==> src/rtl/fetch_align.sv <==
// RV32IC fetch/realign: drives imem word addresses and turns the returned words into 16/32-bit instructions.
// Latency: request on the first edge, instruction two cycles later; stall holds the head and fetching stops once the queue is full.
module fetch_align #(
  parameter int          ADDR_WIDTH = 11,
  parameter logic [31:0] RESET_PC   = 32'h0
) (
  input  logic                  clk,
  input  logic                  rst,
  output logic [ADDR_WIDTH-1:0] imem_addr,
  input  logic [31:0]           imem_dout,
  input  logic                  stall,
  input  logic                  redirect_valid,
  input  logic [31:0]           redirect_pc,
  output logic                  instr_valid,
  output logic [31:0]           instr,
  output logic [31:0]           instr_pc,
  output logic                  instr_is_c
);

  // Byte PCs live in the imem address space and wrap with it.
  localparam logic [31:0] PC_MASK = 32'((64'h1 << (ADDR_WIDTH + 2)) - 64'h1);

  logic [15:0] q [4];
  logic [2:0]  hcnt;
  logic [31:0] head_pc;
  logic [31:0] fetch_pc;
  logic        rsp_valid;
  logic        drop_lo;

  logic        q0_is_c;
  logic        consume;
  logic [1:0]  popped;
  logic [2:0]  hrem;
  logic        issue;
  logic [15:0] sh   [4];
  logic [15:0] in_h [2];
  logic [1:0]  in_n;
  logic [15:0] q_n  [4];
  logic [2:0]  hcnt_n;

  assign q0_is_c     = (q[0][1:0] != 2'b11);
  assign instr_valid = ((hcnt >= 3'd1) && q0_is_c) || (hcnt >= 3'd2);
  assign instr       = q0_is_c ? {16'h0, q[0]} : {q[1], q[0]};
  assign instr_is_c  = instr_valid && q0_is_c;
  assign instr_pc    = head_pc;
  assign imem_addr   = fetch_pc[ADDR_WIDTH+1:2];

  assign consume = instr_valid && !stall && !redirect_valid;

  always_comb begin
    popped = 2'd0;
    if (consume) popped = q0_is_c ? 2'd1 : 2'd2;
    hrem = hcnt - {1'b0, popped};
    // Only request when the queue can absorb both the in-flight word and this one.
    issue = !redirect_valid && ((hrem + (rsp_valid ? 3'd2 : 3'd0)) <= 3'd2);
  end

  always_comb begin
    sh[0] = (popped == 2'd2) ? q[2] : (popped == 2'd1) ? q[1] : q[0];
    sh[1] = (popped == 2'd2) ? q[3] : (popped == 2'd1) ? q[2] : q[1];
    sh[2] = (popped == 2'd1) ? q[3] : q[2];
    sh[3] = q[3];
    in_h[0] = drop_lo ? imem_dout[31:16] : imem_dout[15:0];
    in_h[1] = imem_dout[31:16];
    in_n    = rsp_valid ? (drop_lo ? 2'd1 : 2'd2) : 2'd0;
    for (int i = 0; i < 4; i++) begin
      q_n[i] = sh[i];
      if ((3'(i) >= hrem) && ((3'(i) - hrem) < {1'b0, in_n}))
        q_n[i] = (3'(i) == hrem) ? in_h[0] : in_h[1];
    end
    hcnt_n = hrem + {1'b0, in_n};
  end

  always_ff @(posedge clk or posedge rst) begin
    if (rst) begin
      for (int i = 0; i < 4; i++) q[i] <= 16'h0;
      hcnt      <= 3'd0;
      rsp_valid <= 1'b0;
      fetch_pc  <= RESET_PC & ~32'h3 & PC_MASK;
      head_pc   <= RESET_PC & ~32'h1 & PC_MASK;
      drop_lo   <= RESET_PC[1];
    end else if (redirect_valid) begin
      // The word in flight belongs to the old path and is discarded.
      hcnt      <= 3'd0;
      rsp_valid <= 1'b0;
      fetch_pc  <= redirect_pc & ~32'h3 & PC_MASK;
      head_pc   <= redirect_pc & ~32'h1 & PC_MASK;
      drop_lo   <= redirect_pc[1];
    end else begin
      for (int i = 0; i < 4; i++) q[i] <= q_n[i];
      hcnt      <= hcnt_n;
      rsp_valid <= issue;
      if (issue)
        fetch_pc <= ((fetch_pc & ~32'h3) + 32'd4) & PC_MASK;
      if (consume)
        head_pc <= (head_pc + (q0_is_c ? 32'd2 : 32'd4)) & PC_MASK;
      if (rsp_valid)
        drop_lo <= 1'b0;
    end
  end

endmodule

==> config.mk <==
export PLATFORM = ihp-sg13g2
export DESIGN_NAME = fetch_align
export DESIGN_NICKNAME = d
export VERILOG_FILES = /design/src/rtl/fetch_align.sv
export SDC_FILE = /design/constraint.sdc
export NUM_CORES = 1
export LEC_CHECK = 0
export BUFFER_PORTS_ARGS = -buffer_cell sg13g2_buf_4
export CAP_MARGIN = 20
export CORE_MARGIN = 20
export CORE_UTILIZATION = 30
export DETAILED_ROUTE_END_ITERATION = 7
export PLACE_DENSITY = 0.55
export SYNTH_ARGS = -nofsm -noshare
export SYNTH_HDL_FRONTEND = slang
export SYNTH_SLANG_ARGS = --single-unit
==> constraint.sdc <==
create_clock -name clk -period 2.2 [get_ports clk]
set_input_delay 0 -clock clk [delete_from_list [all_inputs] [get_ports clk]]
set_output_delay 0 -clock clk [all_outputs]
set_load 0.005 [all_outputs]
==> impl_results.md, run 1 <==
- Outcome: finished, violations left
- Violated checks: fanout limit
- Avg Inst Size Synth: 15.62 µm²
- Clk_skew: 15.01 ps
- Final HPWL DP: 21.72 mm
- Crit path capture type: register
- Max Slew Vio Count: 0
- Initial antenna violation count: 0
- Die H: 234.5 µm
- Leakage: 1499 nW
- Fmax: 0.5378 GHz
- DR iter-0 viols: 230
- First-pass GRT wire length: 42.61 mm
- GR Overflow Total: 0
- Share of cells above drive strength 1: 15.84%
- Placed cells: 844
- Wl on Metal2: 14.58 mm
- Startpoint Class: register
- Max-fanout violation count: 1
- Via count: 5560
- GRT Util Overall: 6.767%
- Number of vias per cell: 6.247
- Post_cts resized: 0
- # port buffers: 104
- Worst-path fanout max: 7
- Unrepaired setup endpoints after global routing: no
- Fin crit share: 84.52%
- Die area: 55000 µm²
- Synth warnings: 1
- Setup TNS: 0 ps
- Worst-Skew Late Latency: 310 ps
- Cell area after synthesis: 11350 µm²
- Row cnt: 50
- PD cells: 504.3 nW/µm²
- CTS Buf Count: 17
- Most common cell in the netlist: mux2_1
- Diode count: 0
- Average wire per cell in the routed design: 31.42 µm
- FF-to-FF End: q[28]
- Least-Margin Pin Slew: 478.5 ps
- DRC violations left: 0
- Final GP Congestion: 0.5232
- Top FF cell, synth: dfrbpq_1
- Worst hold start: imem_dout[30]
- Multi-input gate area: 5677 µm²
- Share of the synthesized area in the top cell type: 39.70%
- Slew HR: 80.92%
- Largest net degree at the start of global routing: 17
- Critical path arrival: 2000 ps
- Main area contributors after synthesis: dfrbpq_1 40%, mux2_1 19%, a221oi_1 4.6%
- Hold Crit Class: primary input to register
- R2R depth: 9
- Final WL: 27.97 mm
- Min cycle time layout: 1860 ps
- Synth cell count leaders: 117 x mux2_1, 92 x dfrbpq_1, 62 x inv_1
- DRT Pass-1 Iters: 4
- Critical Path RT: 2340 ps
- Reg2Reg Setup Slack: 340 ps
- Register area: 4507 µm²
- Htree depth: 4
- Metal3 routed WL: 12.93 mm
- Worst hold path depth: 4
- Max clock buf depth: 2
- CTS Root Cell: buf_8
- Layout fillers: 2354
- Nets: 956
- Worst Hold End: q[14]
- Area leader, netlist: dfrbpq_1
- Register area share after synthesis: 39.70%
- IO Count: 145
- RR Startpoint: hcnt[1]
- CTS Sinks: 92
- Synthesized flop and latch total: 92
- Worst VDD drop: 9.004 mV
- Netlist cell types: 34
- Area grow syn2layout: 23.70%
- Core area: 36650 µm²
- Routed Antenna Nets: 0
- Vias in the first global route: 5991
- Fin. Hold Viols: 0
- Starting density of the core: 30.98%
- Max-Cap Viols: 0
- TritonCTS clock tree: built
- Die X-Extent: 234.5 µm
- Post-Syn Instances: 727
- Final std cells w/o fill: 890
- # setup viols final: 0
- Critical path class: register to register
- Tap cells: 0
- WL Metal4: 461 µm
- Clock slew at reported path FFs: 30 ps
-- cells by family after synthesis --
group | count (synthesis) | share of synthesized area (%)
AOI/OAI and AO/OA | 140 | 13.36
muxes | 117 | 18.70
DFF | 92 | 39.70
xor gates and xnor gates | 12 | 1.534
other | 1 | 0.06393
and+or+nand+nor | 210 | 16.41
buffers and inverters | 155 | 10.23
-- state kept, by name, summed over array words and instances (netlist names) --
signal	flops
drop_lo	1
fetch_pc	11
hcnt	3
instr_pc	12
q	64
rsp_valid	1
-- power by group --
group          total [mW]  internal, mW  switching (mW)
Sequential           3.37          3.07           0.309
Clock                1.64          1.09           0.542
Combinational        2.07          1.15           0.920
-- metrics by stage --
stage          cell area [µm²]  util, %  power (mW)  setup slack [ps]  hold slack [ps]
4_1_cts                  13980    38.14       7.143             349.1            3.858
3_5_place_dp             12860    35.10       5.459             353.4            176.9
2_1_floorplan            11490        -       4.594             403.9            99.38
3_3_place_gp             12860    35.10       5.447             363.5            175.8
6_report                 14040    38.32       7.082             340.5            20.19
5_1_grt                  14040    38.32       7.452             214.7            34.58
-- cell type report --
class | count | share of cell area, %
multi-input combinational | 479 | 40.43
clock buffer | 17 | 5.336
clock inverter | 4 | 0.1550
sequential | 92 | 32.09
tie | 20 | 1.034
timing repair buffer | 216 | 18.55
inverter | 62 | 2.403
-- metal layers --
layer	global-route usage, %	vias to the layer above	part of all wire [%]
Metal5	0	-	0.011
Metal4	0.1198	2	1.6
Metal3	11.28	96	46
Metal2	16.20	2578	52
Metal1	-	2884	-
-- worst max-delay path, stage by stage (launching register included) --
cell and delay [ps]:
dfrbpq_1 220, buf_1 120, buf_1 140, or2_1 160, nor2_1 80, a22oi_1 120, a221oi_1 400, buf_1 270
nor3_1 70, a221oi_1 120
-- cells in the final DEF, fill, tap and decap left out, drive strengths merged, types with 2 or more instances in the layout --
cell type      n
a21o           4
a21oi         36
a221oi        36
a22oi         14
and2          21
and3           2
buf          208
dfrbpq        92
dlygate4sd3   25
inv           66
mux2         117
nand2         41
nand2b         9
nand3         13
nand4          6
nor2          51
nor2b          5
nor3          43
nor4           9
o21ai         50
or2            5
or3            2
tielo         20
xnor2          8
xor2           4
-- timing repair --
action | in CTS | in global routing
hold buffers | 21 | 4
setup buffers | 0 | 0
endpoints found under the hold margin | 37 | 5
-- worst max path at each step --
stage | endpoint | slack [ps] | cells after the start | startpoint
after floorplan | drop_lo | 400 | 1 | rst
after global placement | q[28] | 360 | 9 | hcnt[1]
after detailed placement | q[28] | 350 | 9 | hcnt[1]
after CTS | q[35] | 350 | 8 | q[49]
after global routing | q[30] | 210 | 9 | hcnt[1]
final | q[28] | 340 | 9 | hcnt[1]
Power figures use the tool's default switching activity.
==> inputs of run 2 (changes only) <==
- ABC_AREA: unset -> 1
- PLACE_DENSITY: 0.55 -> 0.54
- clock period: 2.2 -> 1.8 ns (I/O delays scaled with it)
==> impl_results.md, run 2 <==
- Overall Power: 9.689 mW (was 7.082 mW)
- Least-Margin Pin Slew: 311.7 ps (was 478.5 ps)
- CTS Root Cell: buf_8 (unchanged)
- First-pass GRT wire length: 46.66 mm (was 42.61 mm)
- IO Count: 145 (unchanged)
- Slew HR: 87.57% (was 80.92%)
- Nets: 1273 (was 956)
- P_int: 6.842 mW (was 5.309 mW)
- Die X-Extent: 237.4 µm (was 234.5 µm)
- Clk_skew: 8.903 ps (was 15.01 ps)
- Fin crit share: 95.06% (was 84.52%)
- DRC violations left: 0 (unchanged)
- Synth cell count leaders: 239 x nand2_1, 135 x nor2_1, 105 x a21oi_1 (was 117 x mux2_1, 92 x dfrbpq_1, 62 x inv_1)
- Clk pwr share: 20.3% (was 23.1%)
- Most common cell after layout, fill and taps aside: nand2_1 (was mux2_1)
- Area leader, netlist: dfrbpq_1 (unchanged)
- CTS Buf Count: 17 (unchanged)
- TritonCTS clock tree: built (unchanged)
- Worst-path fanout max: 7 (unchanged)
- Worst VDD drop: 13.64 mV (was 9.004 mV)
- Fin. Hold Viols: 0 (unchanged)
- Outcome: finished, violations left (unchanged)
- Max clock buf depth: 2 (unchanged)
- Final std cells w/o fill: 1207 (was 890)
- Synth warnings: 1 (unchanged)
- Average wire per cell in the routed design: 25.97 µm (was 31.42 µm)
- Tap cells: 0 (unchanged)
- Starting density of the core: 30.81% (was 30.98%)
- Netlist cell types: 24 (was 34)
- Share of the synthesized area in the top cell type: 38.55% (was 39.70%)
- Startpoint Class: register (unchanged)
- Row cnt: 51 (was 50)
- Synthesized flop and latch total: 92 (unchanged)
- Most frequent cells in the layout: 234 x nand2_1, 130 x nor2_1, 117 x buf_4 (was 117 x mux2_1, 106 x buf_4, 92 x dfrbpq_1)
- Placed cells: 1137 (was 844)
- Cell area after synthesis: 11690 µm² (was 11350 µm²)
- Initial antenna violation count: 0 (unchanged)
- GRT Util Overall: 7.396% (was 6.767%)
- Switching part of the total: 29.37% (was 25.01%)
- DRT Pass-1 Iters: 4 (unchanged)
- Violated checks: fanout limit (unchanged)
- Fmax: 0.5844 GHz (was 0.5378 GHz)
- Critical path class: register to register (unchanged)
- Min cycle time layout: 1711 ps (was 1860 ps)
- Routed Antenna Nets: 0 (unchanged)
- Final WL: 31.35 mm (was 27.97 mm)
- Final worst slack: 88.87 ps (was 340.5 ps)
- Top FF cell, synth: dfrbpq_1 (unchanged)
- Max-fanout violation count: 1 (unchanged)
- Max FFs per register: 64 (unchanged)
- Critical Path RT: 1980 ps (was 2340 ps)
- Share of total power in sequential cells: 44.2% (was 47.7%)
- GR Overflow Total: 0 (unchanged)
- Critical path arrival: 1890 ps (was 2000 ps)
- # setup viols final: 0 (unchanged)
- Post-Syn Instances: 984 (was 727)
- PD cells: 639.4 nW/µm² (was 504.3 nW/µm²)
- Number of vias per cell: 5.544 (was 6.247)
- Die area: 56360 µm² (was 55000 µm²)
- Comb power frac: 35.4% (was 29.2%)
- Hold Crit Class: primary input to register (unchanged)
- DP Worst Slack: 1.029 ps (was 353.4 ps)
- Via count: 6692 (was 5560)
- Die H: 237.4 µm (was 234.5 µm)
- Leakage: 1499 nW (about the same)
- Htree depth: 4 (unchanged)
- Max Slew Vio Count: 0 (unchanged)
- Max-Cap Viols: 0 (unchanged)
- Register area share after synthesis: 38.55% (was 39.70%)
- Reg with most FFs: q (unchanged)
- Worst-Skew Late Latency: 300 ps (was 310 ps)
- Avg Inst Size Synth: 11.88 µm² (was 15.62 µm²)
- Area grow syn2layout: 29.63% (was 23.70%)
- Crit path capture type: register (unchanged)
- Clock slew at reported path FFs: 30 ps (about the same)
- Diode count: 0 (unchanged)
- Main area contributors after synthesis: dfrbpq_1 39%, nand2_1 15%, nor2_1 8.4% (was dfrbpq_1 40%, mux2_1 19%, a221oi_1 4.6%)
- Net switching power: 2.846 mW (was 1.771 mW)
- Unrepaired setup endpoints after global routing: yes (was no)
- Largest net degree at the start of global routing: 17 (unchanged)
- Vias in the first global route: 6731 (was 5991)
- Final HPWL DP: 25.52 mm (was 21.72 mm)
- CTS Sinks: 92 (unchanged)
- Share of cells above drive strength 1: 16.82% (was 15.84%)
- DR iter-0 viols: 375 (was 230)
- Core area: 37940 µm² (was 36650 µm²)
- # port buffers: 104 (unchanged)
- Final GP Congestion: 0.4893 (was 0.5232)
- Most common cell in the netlist: nand2_1 (was mux2_1)
==> run 2: changes by cell type after synthesis, sizes merged, moves of 36 or more <==
cell,delta
a21oi,+69
a221oi,-36
mux2,-117
nand2,+209
nand3,+72
nor2,+91
==> run 2: timing repair <==
| action | 4_1_cts | 5_1_grt |
|---|---|---|
| setup buffers | 0 | 21 |
| endpoints found under the setup margin | 0 | 66 |
| gates resized for setup | 0 | 39 |
| endpoints found under the hold margin | 40 | 0 |
| hold buffers | 28 | 0 |
==> run 2: path summary, 6_finish.rpt <==
kind / startpoint / endpoint / slack, ps / cells after the start
setup / recovery: hcnt[1] / q[58] / 90 / 12
hold / removal: redirect_valid / hcnt[1] / 110 / 4
setup reg to reg: hcnt[1] / q[58] / 90 / 12
hold reg to reg: q[32] / q[32] / 300 / 2
max in group asynchronous: rst / q[32] / 1200 / 5
min in group asynchronous: rst / fetch_pc[7] / 130 / 2
==> run 2: layer usage <==
metal	vias to the layer above	GRT usage, %	share of wire, %	wire, µm
Metal1	3592	-	-	-
Metal2	2968	17.10	49	15350
Metal3	132	12.83	48	14940
Metal4	0	0.07013	3.4	1055
Metal5	-	0	0	0
==> run 2: cells by family (layout without fill, tap and decap cells) <==
kind of cell	after synthesis	after routing	share of synthesized area (%)
buf+inv	174	378	10.37
other cells	1	20	0.06208
compound gates	154	154	12.12
xor+xnor	12	12	1.490
flops	92	92	38.55
simple gates	551	551	37.41
==> run 2: final cells by class <==
class,count,area [µm²]
Sequential cell,92,4509
Timing Repair Buffer,277,3260
Multi-Input combinational cell,717,6018
Inverter,80,450.0
Tie cell,20,145.2
Clock inverter,4,21.77
Fill cell,2499,22790
Clock buffer,17,749.3
==> run 2: power groups by stage <==
stage,Combinational (mW),Clock (mW),Sequential [mW]
6_report,3.43,1.97,4.29
5_1_grt,3.86,2.09,4.37
4_1_cts,3.32,2.01,4.29
3_5_place_dp,3.26,0,4.32
3_3_place_gp,3.25,0,4.31
2_1_floorplan,2.03,0,4.15
==> run 2: worst max-delay path, cell delays in order, from the launching register on <==
cell and delay [ps]:
dfrbpq_2 200, inv_1 70, nand2_2 60, nand4_1 110
buf_2 120, nand2b_2 130, nand2_2 50, buf_2 110
nand4_1 180, buf_4 140, buf_1 130, a21oi_1 200
a21oi_1 100
==> run 2: per-stage QoR <==
stage	util [%]	area (µm²)	hold slack (ps)	TNS [ps]
6_report	39.94	15150	107.1	0
5_1_grt	39.94	15150	94.98	-746.5
4_1_cts	39.14	14850	92.76	0
3_5_place_dp	35.91	13620	216.0	0
3_3_place_gp	35.91	13620	215.4	0
2_1_floorplan	-	11830	127.2	0
==> inputs of run 3 (changes only) <==
- CORE_UTILIZATION: 30 -> 55
- CTS_CLUSTER_SIZE: unset -> 4
- PLACE_DENSITY: 0.54 -> 0.86
==> impl_results.md, run 3 (synthesis gave the netlist of run 2 again) <==
- Crit path capture type: register (unchanged)
- Die H: 185.8 µm (was 237.4 µm)
- IO Count: 145 (unchanged)
- Max clock buf depth: 2 (unchanged)
- Fin. Hold Viols: 0 (unchanged)
- Initial antenna violation count: 0 (unchanged)
- Max Slew Vio Count: 0 (unchanged)
- Die X-Extent: 185.8 µm (was 237.4 µm)
- PD cells: 642.1 nW/µm² (was 639.4 nW/µm²)
- CTS Sinks: 92 (unchanged)
- Min cycle time layout: 1795 ps (was 1711 ps)
- Final GP Congestion: 0.5027 (was 0.4893)
- R2R depth: 18 (was 12)
- Leakage: 449.3 nW (was 1499 nW)
- Critical Path RT: 1980 ps (about the same)
- Largest net degree at the start of global routing: 17 (unchanged)
- Starting density of the core: 57.47% (was 30.81%)
- FF-to-FF End: q[32] (was q[58])
- Final std cells w/o fill: 1208 (was 1207)
- CTS Buf Count: 17 (unchanged)
- Reg2Reg Setup Slack: 5 ps (was 90 ps)
- Max FFs per register: 64 (unchanged)
- TritonCTS clock tree: built (unchanged)
- Worst VDD drop: 34.54 mV (was 13.64 mV)
- Routed Antenna Nets: 0 (unchanged)
- Tap cells: 0 (unchanged)
- Worst-Skew Late Latency: 300 ps (about the same)
- GR Overflow Total: 0 (unchanged)
- Vias in the first global route: 6634 (was 6731)
- Max-fanout violation count: 1 (unchanged)
- Row cnt: 37 (was 51)
- Number of vias per cell: 5.818 (was 5.544)
- GRT Util Overall: 10.89% (was 7.396%)
- Core area: 20340 µm² (was 37940 µm²)
- First-pass GRT wire length: 42.79 mm (was 46.66 mm)
- Via count: 7028 (was 6692)
- Most common cell after layout, fill and taps aside: nand2_1 (unchanged)
- # port buffers: 104 (unchanged)
- Area grow syn2layout: 30.90% (was 29.63%)
- Htree depth: 4 (unchanged)
- Clock slew at reported path FFs: 30 ps (about the same)
- Cell with the most instances on the worst path: nand2_2
- Nets: 1274 (was 1273)
- DP Worst Slack: -0.7292 ps (was 1.029 ps)
- Slowest stage cell, crit path: dfrbpq_2 (unchanged)
- DRT Pass-1 Iters: 4 (unchanged)
- Hold WS: 63.08 ps (was 107.1 ps)
- DRC violations left: 0 (unchanged)
- Delay-heaviest family, CP: simple AND/OR/NAND/NOR gates (was buffers and inverters)
- Overall Power: 9.826 mW (was 9.689 mW)
- Final WL: 29.11 mm (was 31.35 mm)
- Share of cells above drive strength 1: 18.54% (was 16.82%)
- Critical path arrival: 1980 ps (was 1890 ps)
- Metal3 Use GR: 18.45% (was 12.83%)
- Startpoint Class: register (unchanged)
- Largest stage delay, worst path: 200 ps (about the same)
- Slew HR: 89.66% (was 87.57%)
- Hold Crit Class: primary input to asynchronous set/reset pin (was primary input to register)
- # setup viols final: 0 (unchanged)
- Least-Margin Pin Slew: 259.3 ps (was 311.7 ps)
- CP Cell Sequence: nand2_2, buf_8, inv_8, nand3_1, nand2_2, nand3_1, nand2_2, buf_1, nor2_2, nor2_2, nor2_2, nand2_2, buf_4, buf_4, nand2b_1, nand2_1, nand2_1, nand2_1 (was inv_1, nand2_2, nand4_1, buf_2, nand2b_2, nand2_2, buf_2, nand4_1, buf_4, buf_1, a21oi_1, a21oi_1)
- Fin crit share: 99.74% (was 95.06%)
- Buf/Inv on CP: 5 (unchanged)
- Die area: 34520 µm² (was 56360 µm²)
- Setup TNS: 0 ps (unchanged)
- Worst-path fanout max: 8 (was 7)
- Max-Cap Viols: 0 (unchanged)
- Outcome: finished, violations left (unchanged)
- Violated checks: fanout limit (unchanged)
- Critical path origin: q[48] (was hcnt[1])
- CTS Root Cell: buf_8 (unchanged)
- Fmax: 0.5570 GHz (was 0.5844 GHz)
- DR iter-0 viols: 503 (was 375)
- Reg with most FFs: q (unchanged)
- Metal2 Track Usage GR: 25.77% (was 17.10%)
- RR Startpoint: q[48] (was hcnt[1])
- Final worst slack: 4.596 ps (was 88.87 ps)
- Placed cells: 1131 (was 1137)
- Most frequent cells in the layout: 211 x nand2_1, 129 x nor2_1, 114 x buf_4 (was 234 x nand2_1, 130 x nor2_1, 117 x buf_4)
- Critical path class: register to register (unchanged)
- Global route hottest layer: Metal2 (unchanged)
- Clk_skew: 7.750 ps (was 8.903 ps)
- Average wire per cell in the routed design: 24.10 µm (was 25.97 µm)
- Diode count: 0 (unchanged)
- GR Util Metal4: 0.1314% (was 0.07013%)
- Final HPWL DP: 21.40 mm (was 25.52 mm)
- Unrepaired setup endpoints after global routing: yes (unchanged)
run 3: routing by layer:
layer / routed length (µm) / up-vias
Metal5: 0 / -
Metal4: 1288 / 0
Metal3: 13470 / 262
Metal2: 14360 / 3161
Metal1: - / 3605
run 3: cell type report:
cell class / instances / area, µm²
Clock buffer: 17 / 749.3
Clock inverter: 4 / 21.77
Fill cell: 860 / 5039
Inverter: 80 / 460.9
Multi-Input combinational cell: 717 / 6104
Sequential cell: 92 / 4512
Tie cell: 20 / 145.2
Timing Repair Buffer: 278 / 3309
run 3: worst max-delay path by stage:
stage,slack (ps),depth (start not counted),to
2_1_floorplan,4,1,drop_lo
3_3_place_gp,60,10,q[48]
3_5_place_dp,-0.7,10,q[53]
4_1_cts,3,15,q[22]
5_1_grt,-120,18,q[32]
6_report,5,18,q[32]
run 3: what timing repair did:
action,CTS,global route
resized for setup,3,87
pin swaps,3,28
hold endpoints to repair,38,0
endpoints found under the setup margin,9,80
setup buffers,5,22
hold buffers,29,0
run 3: metrics by stage:
stage               instance area, µm²  utilization (%)
finish                           15300            75.23
CTS                              14790            72.70
global placement                 13500            66.35
detailed placement               13500            66.35
floorplan                        11830                -
global route                     15300            75.23
run 3: power by group:
group | switching (mW) | internal (mW)
Combinational | 1.85 | 1.70
Sequential | 0.431 | 3.88
Clock | 0.633 | 1.34
Total | 2.92 | 6.91
